`config.mk`:
```
export PLATFORM = asap7
export DESIGN_NAME = pipe_trace_buffer
export DESIGN_NICKNAME = d
export VERILOG_FILES = /design/src/rtl/trace_pkg.sv /design/src/rtl/trace_ram.sv /design/src/rtl/pipe_trace_buffer.sv
export SDC_FILE = /design/constraint.sdc
export NUM_CORES = 1
export LEC_CHECK = 0
export BUFFER_PORTS_ARGS = -buffer_cell BUFx2_ASAP7_75t_R
export CAP_MARGIN = 15
export CELL_PAD_IN_SITES_DETAIL_PLACEMENT = 1
export CELL_PAD_IN_SITES_GLOBAL_PLACEMENT = 1
export CORE_MARGIN = 1.5
export CORE_UTILIZATION = 50
export CORNER = TC
export CTS_BUF_LIST = BUFx8_ASAP7_75t_R BUFx16f_ASAP7_75t_R
export CTS_CLUSTER_SIZE = 40
export DETAILED_ROUTE_END_ITERATION = 10
export PLACE_DENSITY_LB_ADDON = 0.3
export SLEW_MARGIN = 15
export SYNTH_ARGS = -nofsm -noshare
export SYNTH_HDL_FRONTEND = slang
export SYNTH_SLANG_ARGS = --single-unit
export TNS_END_PERCENT = 5
```
`constraint.sdc`:
```
# times in ps, capacitances in fF
create_clock -name clk -period 385 [get_ports clk]
set_clock_uncertainty 20 [all_clocks]
set_input_delay 57.75 -clock clk [delete_from_list [all_inputs] [get_ports clk]]
set_output_delay 57.75 -clock clk [all_outputs]
set_load 10 [all_outputs]
```
`src/rtl/trace_pkg.sv`:
```
// Shared types for the pipeline trace buffer: FSM states, capture modes and
// the record layout presented on rd_data.
package trace_pkg;

    typedef enum logic [1:0] {
        IDLE    = 2'd0,
        CAPTURE = 2'd1,
        POST    = 2'd2,
        DRAIN   = 2'd3
    } trace_state_t;

    localparam logic [1:0] MODE_FILL         = 2'd0;
    localparam logic [1:0] MODE_RING_TRIG    = 2'd1;
    localparam logic [1:0] MODE_FILL_NOSTALL = 2'd2;

    localparam int TRC_DATA_W = 32;
    localparam int TRC_REG_W  = 5;

    typedef struct packed {
        logic                 stall;
        logic [TRC_REG_W-1:0] rd;
        logic [TRC_REG_W-1:0] rt;
        logic [TRC_REG_W-1:0] rs;
        logic [TRC_DATA_W-1:0] pc_val;
    } trace_rec_t;

endpackage

```
`src/rtl/trace_ram.sv`:
```
// Trace record storage: one synchronous write port, one asynchronous
// (show-ahead) read port.
module trace_ram #(
    parameter int DEPTH = 16,
    parameter int WIDTH = 48
) (
    input  logic                     clk,
    input  logic                     we,
    input  logic [$clog2(DEPTH)-1:0] waddr,
    input  logic [WIDTH-1:0]         wdata,
    input  logic [$clog2(DEPTH)-1:0] raddr,
    output logic [WIDTH-1:0]         rdata
);

    logic [WIDTH-1:0] mem_r [DEPTH];

    // Record write; contents are only meaningful below count, so no reset.
    always_ff @(posedge clk) begin
        if (we) begin
            mem_r[waddr] <= wdata;
        end
    end

    assign rdata = mem_r[raddr];

endmodule

```
`src/rtl/pipe_trace_buffer.sv`:
```
// On-chip pipeline trace capture with fill, ring-with-trigger and
// stall-filtered modes, drained oldest-first over a valid/ready port.
module pipe_trace_buffer
    import trace_pkg::*;
#(
    parameter int DATA_W = 32,
    parameter int REG_W  = 5,
    parameter int DEPTH  = 16
) (
    input  logic                        clk,
    input  logic                        rst_n,
    input  logic                        arm,
    input  logic [1:0]                  mode,
    input  logic [DATA_W-1:0]           trig_pc,
    input  logic [$clog2(DEPTH)-1:0]    post_cnt,
    input  logic [DATA_W-1:0]           pc_val,
    input  logic [REG_W-1:0]            rs,
    input  logic [REG_W-1:0]            rt,
    input  logic [REG_W-1:0]            rd,
    input  logic                        stall,
    output logic                        rd_valid,
    input  logic                        rd_ready,
    output logic [DATA_W+3*REG_W:0]     rd_data,
    output logic [$clog2(DEPTH):0]      count,
    output logic                        busy,
    output logic                        done
);

    localparam int PTR_W = $clog2(DEPTH);
    localparam int CNT_W = PTR_W + 1;
    localparam int REC_W = DATA_W + 3*REG_W + 1;
    localparam logic [CNT_W-1:0] FULL_C = CNT_W'(DEPTH);

    trace_state_t      state_r, state_s;
    logic [1:0]        mode_r;
    logic [DATA_W-1:0] trig_pc_r;
    logic [PTR_W-1:0]  post_cnt_r;
    logic [PTR_W-1:0]  remaining_r;
    logic [PTR_W-1:0]  wr_ptr_r;
    logic [PTR_W-1:0]  rd_ptr_r;
    logic [CNT_W-1:0]  count_r;
    logic              done_r;

    logic              wr_en_s;
    logic              pop_s;
    logic [CNT_W-1:0]  wr_cnt_s;
    logic [REC_W-1:0]  wr_rec_s;
    logic [REC_W-1:0]  ram_rdata_s;

    assign wr_rec_s = {stall, rd, rt, rs, pc_val};

    // Next-state, write-enable and pop decode.
    always_comb begin
        state_s  = state_r;
        wr_en_s  = 1'b0;
        pop_s    = 1'b0;
        case (state_r)
            IDLE: begin
                if (arm) state_s = CAPTURE;
                else     state_s = IDLE;
            end
            CAPTURE: begin
                wr_en_s = !((mode_r == MODE_FILL_NOSTALL) && stall);
                if (mode_r == MODE_RING_TRIG) begin
                    if (pc_val == trig_pc_r) begin
                        if (post_cnt_r == PTR_W'(0)) state_s = DRAIN;
                        else                         state_s = POST;
                    end else begin
                        state_s = CAPTURE;
                    end
                end else if (wr_en_s && (count_r == FULL_C - CNT_W'(1))) begin
                    state_s = DRAIN;
                end else begin
                    state_s = CAPTURE;
                end
            end
            POST: begin
                wr_en_s = 1'b1;
                if (remaining_r == PTR_W'(1)) state_s = DRAIN;
                else                          state_s = POST;
            end
            DRAIN: begin
                pop_s = rd_ready && (count_r != CNT_W'(0));
                if (pop_s && (count_r == CNT_W'(1))) state_s = IDLE;
                else                                 state_s = DRAIN;
            end
            default: state_s = IDLE;
        endcase
        // Ring capture saturates at DEPTH by overwriting the oldest record.
        if (wr_en_s) begin
            if (count_r == FULL_C) wr_cnt_s = count_r;
            else                   wr_cnt_s = count_r + CNT_W'(1);
        end else begin
            wr_cnt_s = count_r;
        end
    end

    // Control state, pointers and counters.
    always_ff @(posedge clk or negedge rst_n) begin
        if (!rst_n) begin
            state_r     <= IDLE;
            mode_r      <= 2'd0;
            trig_pc_r   <= '0;
            post_cnt_r  <= '0;
            remaining_r <= '0;
            wr_ptr_r    <= '0;
            rd_ptr_r    <= '0;
            count_r     <= '0;
            done_r      <= 1'b0;
        end else begin
            state_r <= state_s;
            case (state_r)
                IDLE: begin
                    if (arm) begin
                        mode_r     <= mode;
                        trig_pc_r  <= trig_pc;
                        post_cnt_r <= post_cnt;
                        wr_ptr_r   <= '0;
                        rd_ptr_r   <= '0;
                        count_r    <= '0;
                        done_r     <= 1'b0;
                    end
                end
                CAPTURE, POST: begin
                    if (wr_en_s) begin
                        wr_ptr_r <= wr_ptr_r + PTR_W'(1);
                        count_r  <= wr_cnt_s;
                    end
                    if (state_r == CAPTURE) remaining_r <= post_cnt_r;
                    else                    remaining_r <= remaining_r - PTR_W'(1);
                    // A saturated ring has its oldest record at the next write slot.
                    if (state_s == DRAIN) begin
                        if (wr_cnt_s == FULL_C) rd_ptr_r <= wr_ptr_r + PTR_W'(1);
                        else                    rd_ptr_r <= '0;
                    end
                end
                DRAIN: begin
                    if (pop_s) begin
                        rd_ptr_r <= rd_ptr_r + PTR_W'(1);
                        count_r  <= count_r - CNT_W'(1);
                    end
                    if (state_s == IDLE) done_r <= 1'b1;
                end
                default: ;
            endcase
        end
    end

    trace_ram #(
        .DEPTH (DEPTH),
        .WIDTH (REC_W)
    ) u_ram (
        .clk   (clk),
        .we    (wr_en_s),
        .waddr (wr_ptr_r),
        .wdata (wr_rec_s),
        .raddr (rd_ptr_r),
        .rdata (ram_rdata_s)
    );

    assign rd_valid = (state_r == DRAIN) && (count_r != CNT_W'(0));
    assign rd_data  = rd_valid ? ram_rdata_s : '0;
    assign count    = count_r;
    assign busy     = (state_r != IDLE);
    assign done     = done_r;

endmodule

```
==> metrics.txt <==
# TYPE chip_impl_metric gauge
chip_impl_info{name="run_status",value="finished with violations"} 1
chip_impl_info{name="failed_checks",value="negative setup slack"} 1
chip_impl_metric{name="globalplace.congestion",unit=""} 0.564
chip_impl_metric{name="maxClockFrequency",unit="MHz"} 1960
chip_impl_metric{name="die_w",unit="um"} 35.9
chip_impl_metric{name="yosys_warnings",unit=""} 1
chip_impl_metric{name="quantity_of_i_o_buffers_inserted_on_ports",unit=""} 145
chip_impl_metric{name="clock_sinks",unit=""} 826
chip_impl_metric{name="worst_slew_pin_slew",unit="ps"} 140
chip_impl_metric{name="synthArstFlopShare",unit="%"} 7.02
chip_impl_metric{name="final-max-slew-violation-count",unit=""} 0
chip_impl_metric{name="post_layout_nonfiller_instances",unit=""} 4658
chip_impl_metric{name="place_ws",unit="ps"} -26.0
chip_impl_info{name="startpoint_class",value="register"} 1
chip_impl_info{name="ys.flop_type",value="DFFHQNx1"} 1
chip_impl_metric{name="post-dp-hpwl",unit="um"} 8440
chip_impl_metric{name="critical_path.max_stage_delay",unit="ps"} 69
chip_impl_metric{name="finalPower",unit="mW"} 4.45
chip_impl_metric{name="drc",unit=""} 0
chip_impl_metric{name="multiInputGateArea",unit="um^2"} 258
chip_impl_metric{name="synth.ff_latch_count",unit=""} 826
chip_impl_metric{name="drv_cap",unit=""} 0
chip_impl_metric{name="worst_skew_pair.late_latency",unit="ps"} 108
chip_impl_info{name="worst_path_cell_chain",value="BUFx6f > BUFx12f > AND2x4 > AO21x1 > AO221x1 > AOI21x1 > OA21x2 > OA21x2 > BUFx4f"} 1
chip_impl_metric{name="clk_transition_reported_paths",unit="ps"} 22
chip_impl_metric{name="route.final.wire_length",unit="um"} 13900
chip_impl_metric{name="dp_cells",unit=""} 4340
chip_impl_metric{name="syn_inst",unit=""} 3995
chip_impl_metric{name="initial_utilization",unit="%"} 50.3
chip_impl_metric{name="post-route-period-util",unit="%"} 133
chip_impl_metric{name="number_of_endpoints_failing_setup_at_the_final_stage",unit=""} 51
chip_impl_metric{name="hold_viol_final",unit=""} 0
chip_impl_metric{name="largest_fanout_of_any_net_on_the_critical_path",unit=""} 45
chip_impl_metric{name="finalInstanceArea",unit="um^2"} 602
chip_impl_metric{name="n_antenna_cell",unit=""} 0
chip_impl_metric{name="max-vdd-ir-drop",unit="mV"} 6.19
chip_impl_metric{name="vias_per_cell",unit=""} 8.24
chip_impl_metric{name="aggregate_global_routing_overflow",unit=""} 0
chip_impl_info{name="clockRootBuffer",value="BUFx8"} 1
chip_impl_info{name="timing.critical_path.to_type",value="primary output"} 1
chip_impl_metric{name="powerDensity",unit="nW/um^2"} 7390
chip_impl_metric{name="boundaryPins",unit=""} 146
chip_impl_metric{name="detail_route.iter0.violations",unit=""} 1200
chip_impl_metric{name="power.static_leakage",unit="nW"} 652
chip_impl_metric{name="nets",unit=""} 4412
chip_impl_metric{name="post_synth_xor_area_fraction",unit="%"} 1.01
chip_impl_metric{name="drt-wirelength-per-cell",unit="um"} 2.99
chip_impl_metric{name="firstDrtPassIters",unit=""} 4
chip_impl_metric{name="yosys.area_share.simple",unit="%"} 18.7
chip_impl_metric{name="ctsLongestPathBuffers",unit=""} 3
chip_impl_metric{name="syn2layout_area_growth",unit="%"} 11.5
chip_impl_metric{name="crit_arrival",unit="ps"} 433
chip_impl_metric{name="yosysSeqAreaShare",unit="%"} 45.6
chip_impl_metric{name="h-tree-depth",unit=""} 2
chip_impl_metric{name="final-seq-area",unit="um^2"} 246
chip_impl_metric{name="hold_ws",unit="ps"} 6.48
chip_impl_metric{name="pin_count_of_the_biggest_net_entering_global_routing",unit=""} 59
chip_impl_metric{name="synth_cell_types",unit=""} 39
chip_impl_info{name="min-delay-path-class",value="input pin to register"} 1
chip_impl_metric{name="ant_nets",unit=""} 0
chip_impl_metric{name="synthesized_area_per_cell",unit="um^2"} 0.135
chip_impl_metric{name="nFillCells",unit=""} 7160
chip_impl_metric{name="placementRows",unit=""} 121
chip_impl_metric{name="final.min_clock_period",unit="ps"} 510
chip_impl_info{name="critPathSlowestCell",value="DFFASRHQNx1"} 1
chip_impl_metric{name="die-area",unit="um^2"} 1290
chip_impl_info{name="synth_comb_area_leader",value="compound AO/OA/AOI/OAI gates"} 1
chip_impl_metric{name="height_of_the_die",unit="um"} 35.9
chip_impl_metric{name="via_count_of_the_first_global_routing_pass",unit=""} 35400
chip_impl_metric{name="core_area",unit="um^2"} 1070
chip_impl_metric{name="critical_path_buf_inv_count",unit=""} 3
chip_impl_metric{name="fraction_of_layout_cells_with_a_size_suffix_above_1",unit="%"} 25.2
chip_impl_info{name="crit_family",value="compound AO/OA/AOI/OAI gates"} 1
chip_impl_metric{name="timing.slew.headroom",unit="%"} 56.3
chip_impl_info{name="tritoncts_clock_tree",value="done"} 1
chip_impl_metric{name="setup_slack",unit="ps"} -125
chip_impl_metric{name="synth_compound_area_share",unit="%"} 28.0
chip_impl_metric{name="dpl_cell_area",unit="um^2"} 559
chip_impl_metric{name="syn-cell-area",unit="um^2"} 540
chip_impl_metric{name="num_vias",unit=""} 38400
chip_impl_info{name="critical-path-top-cell-by-count",value="OA21x2"} 1
chip_impl_metric{name="tritoncts.num_buffers",unit=""} 46
chip_impl_info{name="grt_setup_unrepaired",value="yes"} 1
chip_impl_metric{name="total_global_route_track_usage",unit="%"} 12.6
chip_impl_metric{name="required_time_at_the_endpoint_of_the_critical_path",unit="ps"} 307
chip_impl_metric{name="wire_length_of_the_first_global_routing_pass",unit="um"} 20600
chip_impl_metric{name="post_synth_fa_ha_maj_area_fraction",unit="%"} 0
chip_impl_info{name="timing.setup.critical_path_class",value="register to primary output"} 1
## metal layers
metal / part of all wire (%) / wire length [um] / up-vias / global-route usage [%]
M2: 38 / 5350 / 21700 / 30.1
M7: 0 / 0 / - / 0
M1: - / - / 14200 / -
M3: 50 / 6960 / 2206 / 26.9
M5: 2.0 / 284 / 4 / 1.76
M4: 9.5 / 1320 / 219 / 2.28
M6: 0.036 / 5 / 0 / 0
## cells in the mapped netlist (all sizes together), types with 4 or more instances
master	n	area share [%]
AND2	197	3.2
AND3	20	0.32
AND4	6	0.11
AO21	1126	18
AO22	7	0.17
AO221	197	5.3
AOI21	62	1.3
AOI211	4	0.13
BUF	419	6.3
DFFASRHQN	58	4.1
DFFHQN	768	42
INV	52	0.43
NAND2	44	0.71
NAND3	6	0.18
NOR2	811	13
OA21	47	0.89
OA211	75	1.6
OR2	25	0.41
OR3	7	0.11
OR4	5	0.095
OR5	9	0.19
XNOR2	31	0.95
## area by class of cell
class / instances / area share, %
Tap cell: 303 / 1.47
Sequential cell: 826 / 40.9
Clock inverter: 27 / 0.417
Clock buffer: 54 / 2.68
Timing Repair Buffer: 641 / 10.9
Tie cell: 58 / 0.421
Multi-Input combinational cell: 2697 / 42.9
Inverter: 52 / 0.407
## worst paths after layout
check	cells past startpoint	slack, ps	from	end
hold reg to reg	2	49	u_ram.mem_r[0][17]$_DFFE_PP_	u_ram.mem_r[0][17]$_DFFE_PP_
min in group asynchronous	6	17	rst_n	trig_pc_r[31]$_DFFE_PN0P_
hold / removal	4	6	pc_val[21]	u_ram.mem_r[4][21]$_DFFE_PP_
max in group asynchronous	5	282	rst_n	trig_pc_r[27]$_DFFE_PN0P_
setup / recovery	9	-125	rd_ptr_r[1]$_DFFE_PN0P_	rd_data[8]
setup reg to reg	7	-11	trig_pc_r[30]$_DFFE_PN0P_	rd_ptr_r[3]$_DFFE_PN0P_
## power breakdown
part | internal [mW] | leakage [nW] | switching [mW]
combinational | 0.0480 | 451 | 0.0710
sequential | 2.49 | 173 | 0
clock | 0.918 | 27.7 | 0.922
total | 3.45 | 652 | 0.993
## cell usage in the layout, fill, tap and decap left out, drive strengths merged, types with 6 or more instances in the layout
cell and instances:
AND2 197, AND3 20, AND4 6, AO21 1126, AO22 7, AO221 197
AOI21 62, BUF 695, DFFASRHQN 58, DFFHQN 768, INV 77, NAND2 44
NAND3 6, NOR2 811, OA21 47, OA211 75, OR2 25, OR3 7
OR5 9, TIEHI 58, XNOR2 31
## metrics by stage
stage          TNS [ps]  utilization, %
2_1_floorplan         0               -
3_3_place_gp       -560            52.2
3_5_place_dp       -630            52.2
4_1_cts           -5996            55.9
5_1_grt           -6797            56.1
6_report          -5754            56.1
## cell families after synthesis
family | count (synthesis)
flops | 826
xor+xnor | 33
other cells | 1
simple gates | 1134
compound gates | 1530
buf+inv | 471
## timing repair
action | in CTS | in global routing
gates cloned | 1 | 1
hold buffers | 229 | 0
pin swaps | 20 | 11
resized for setup | 166 | 38
setup buffers | 2 | 4
endpoints found under the setup margin | 93 | 385
hold endpoints to repair | 822 | 0
## registers in the layout, indices dropped and copies added (netlist names)
| register | cells |
|---|---|
| state_r | 2 |
| mode_r | 2 |
| wr_ptr_r | 4 |
| post_cnt_r | 4 |
| count | 5 |
| remaining_r | 4 |
| u_ram.mem_r | 768 |
| rd_ptr_r | 4 |
| trig_pc_r | 32 |
| done | 1 |
## worst register-to-register path, stage delays in order (launching register included)
cell	delay, ps
DFFASRHQNx1	76
AND2x2	33
OR5x1	46
OR5x1	40
OR4x1	48
OA211x2	50
OR2x2	32
AO221x2	36
(Power assumes the default switching activity.)
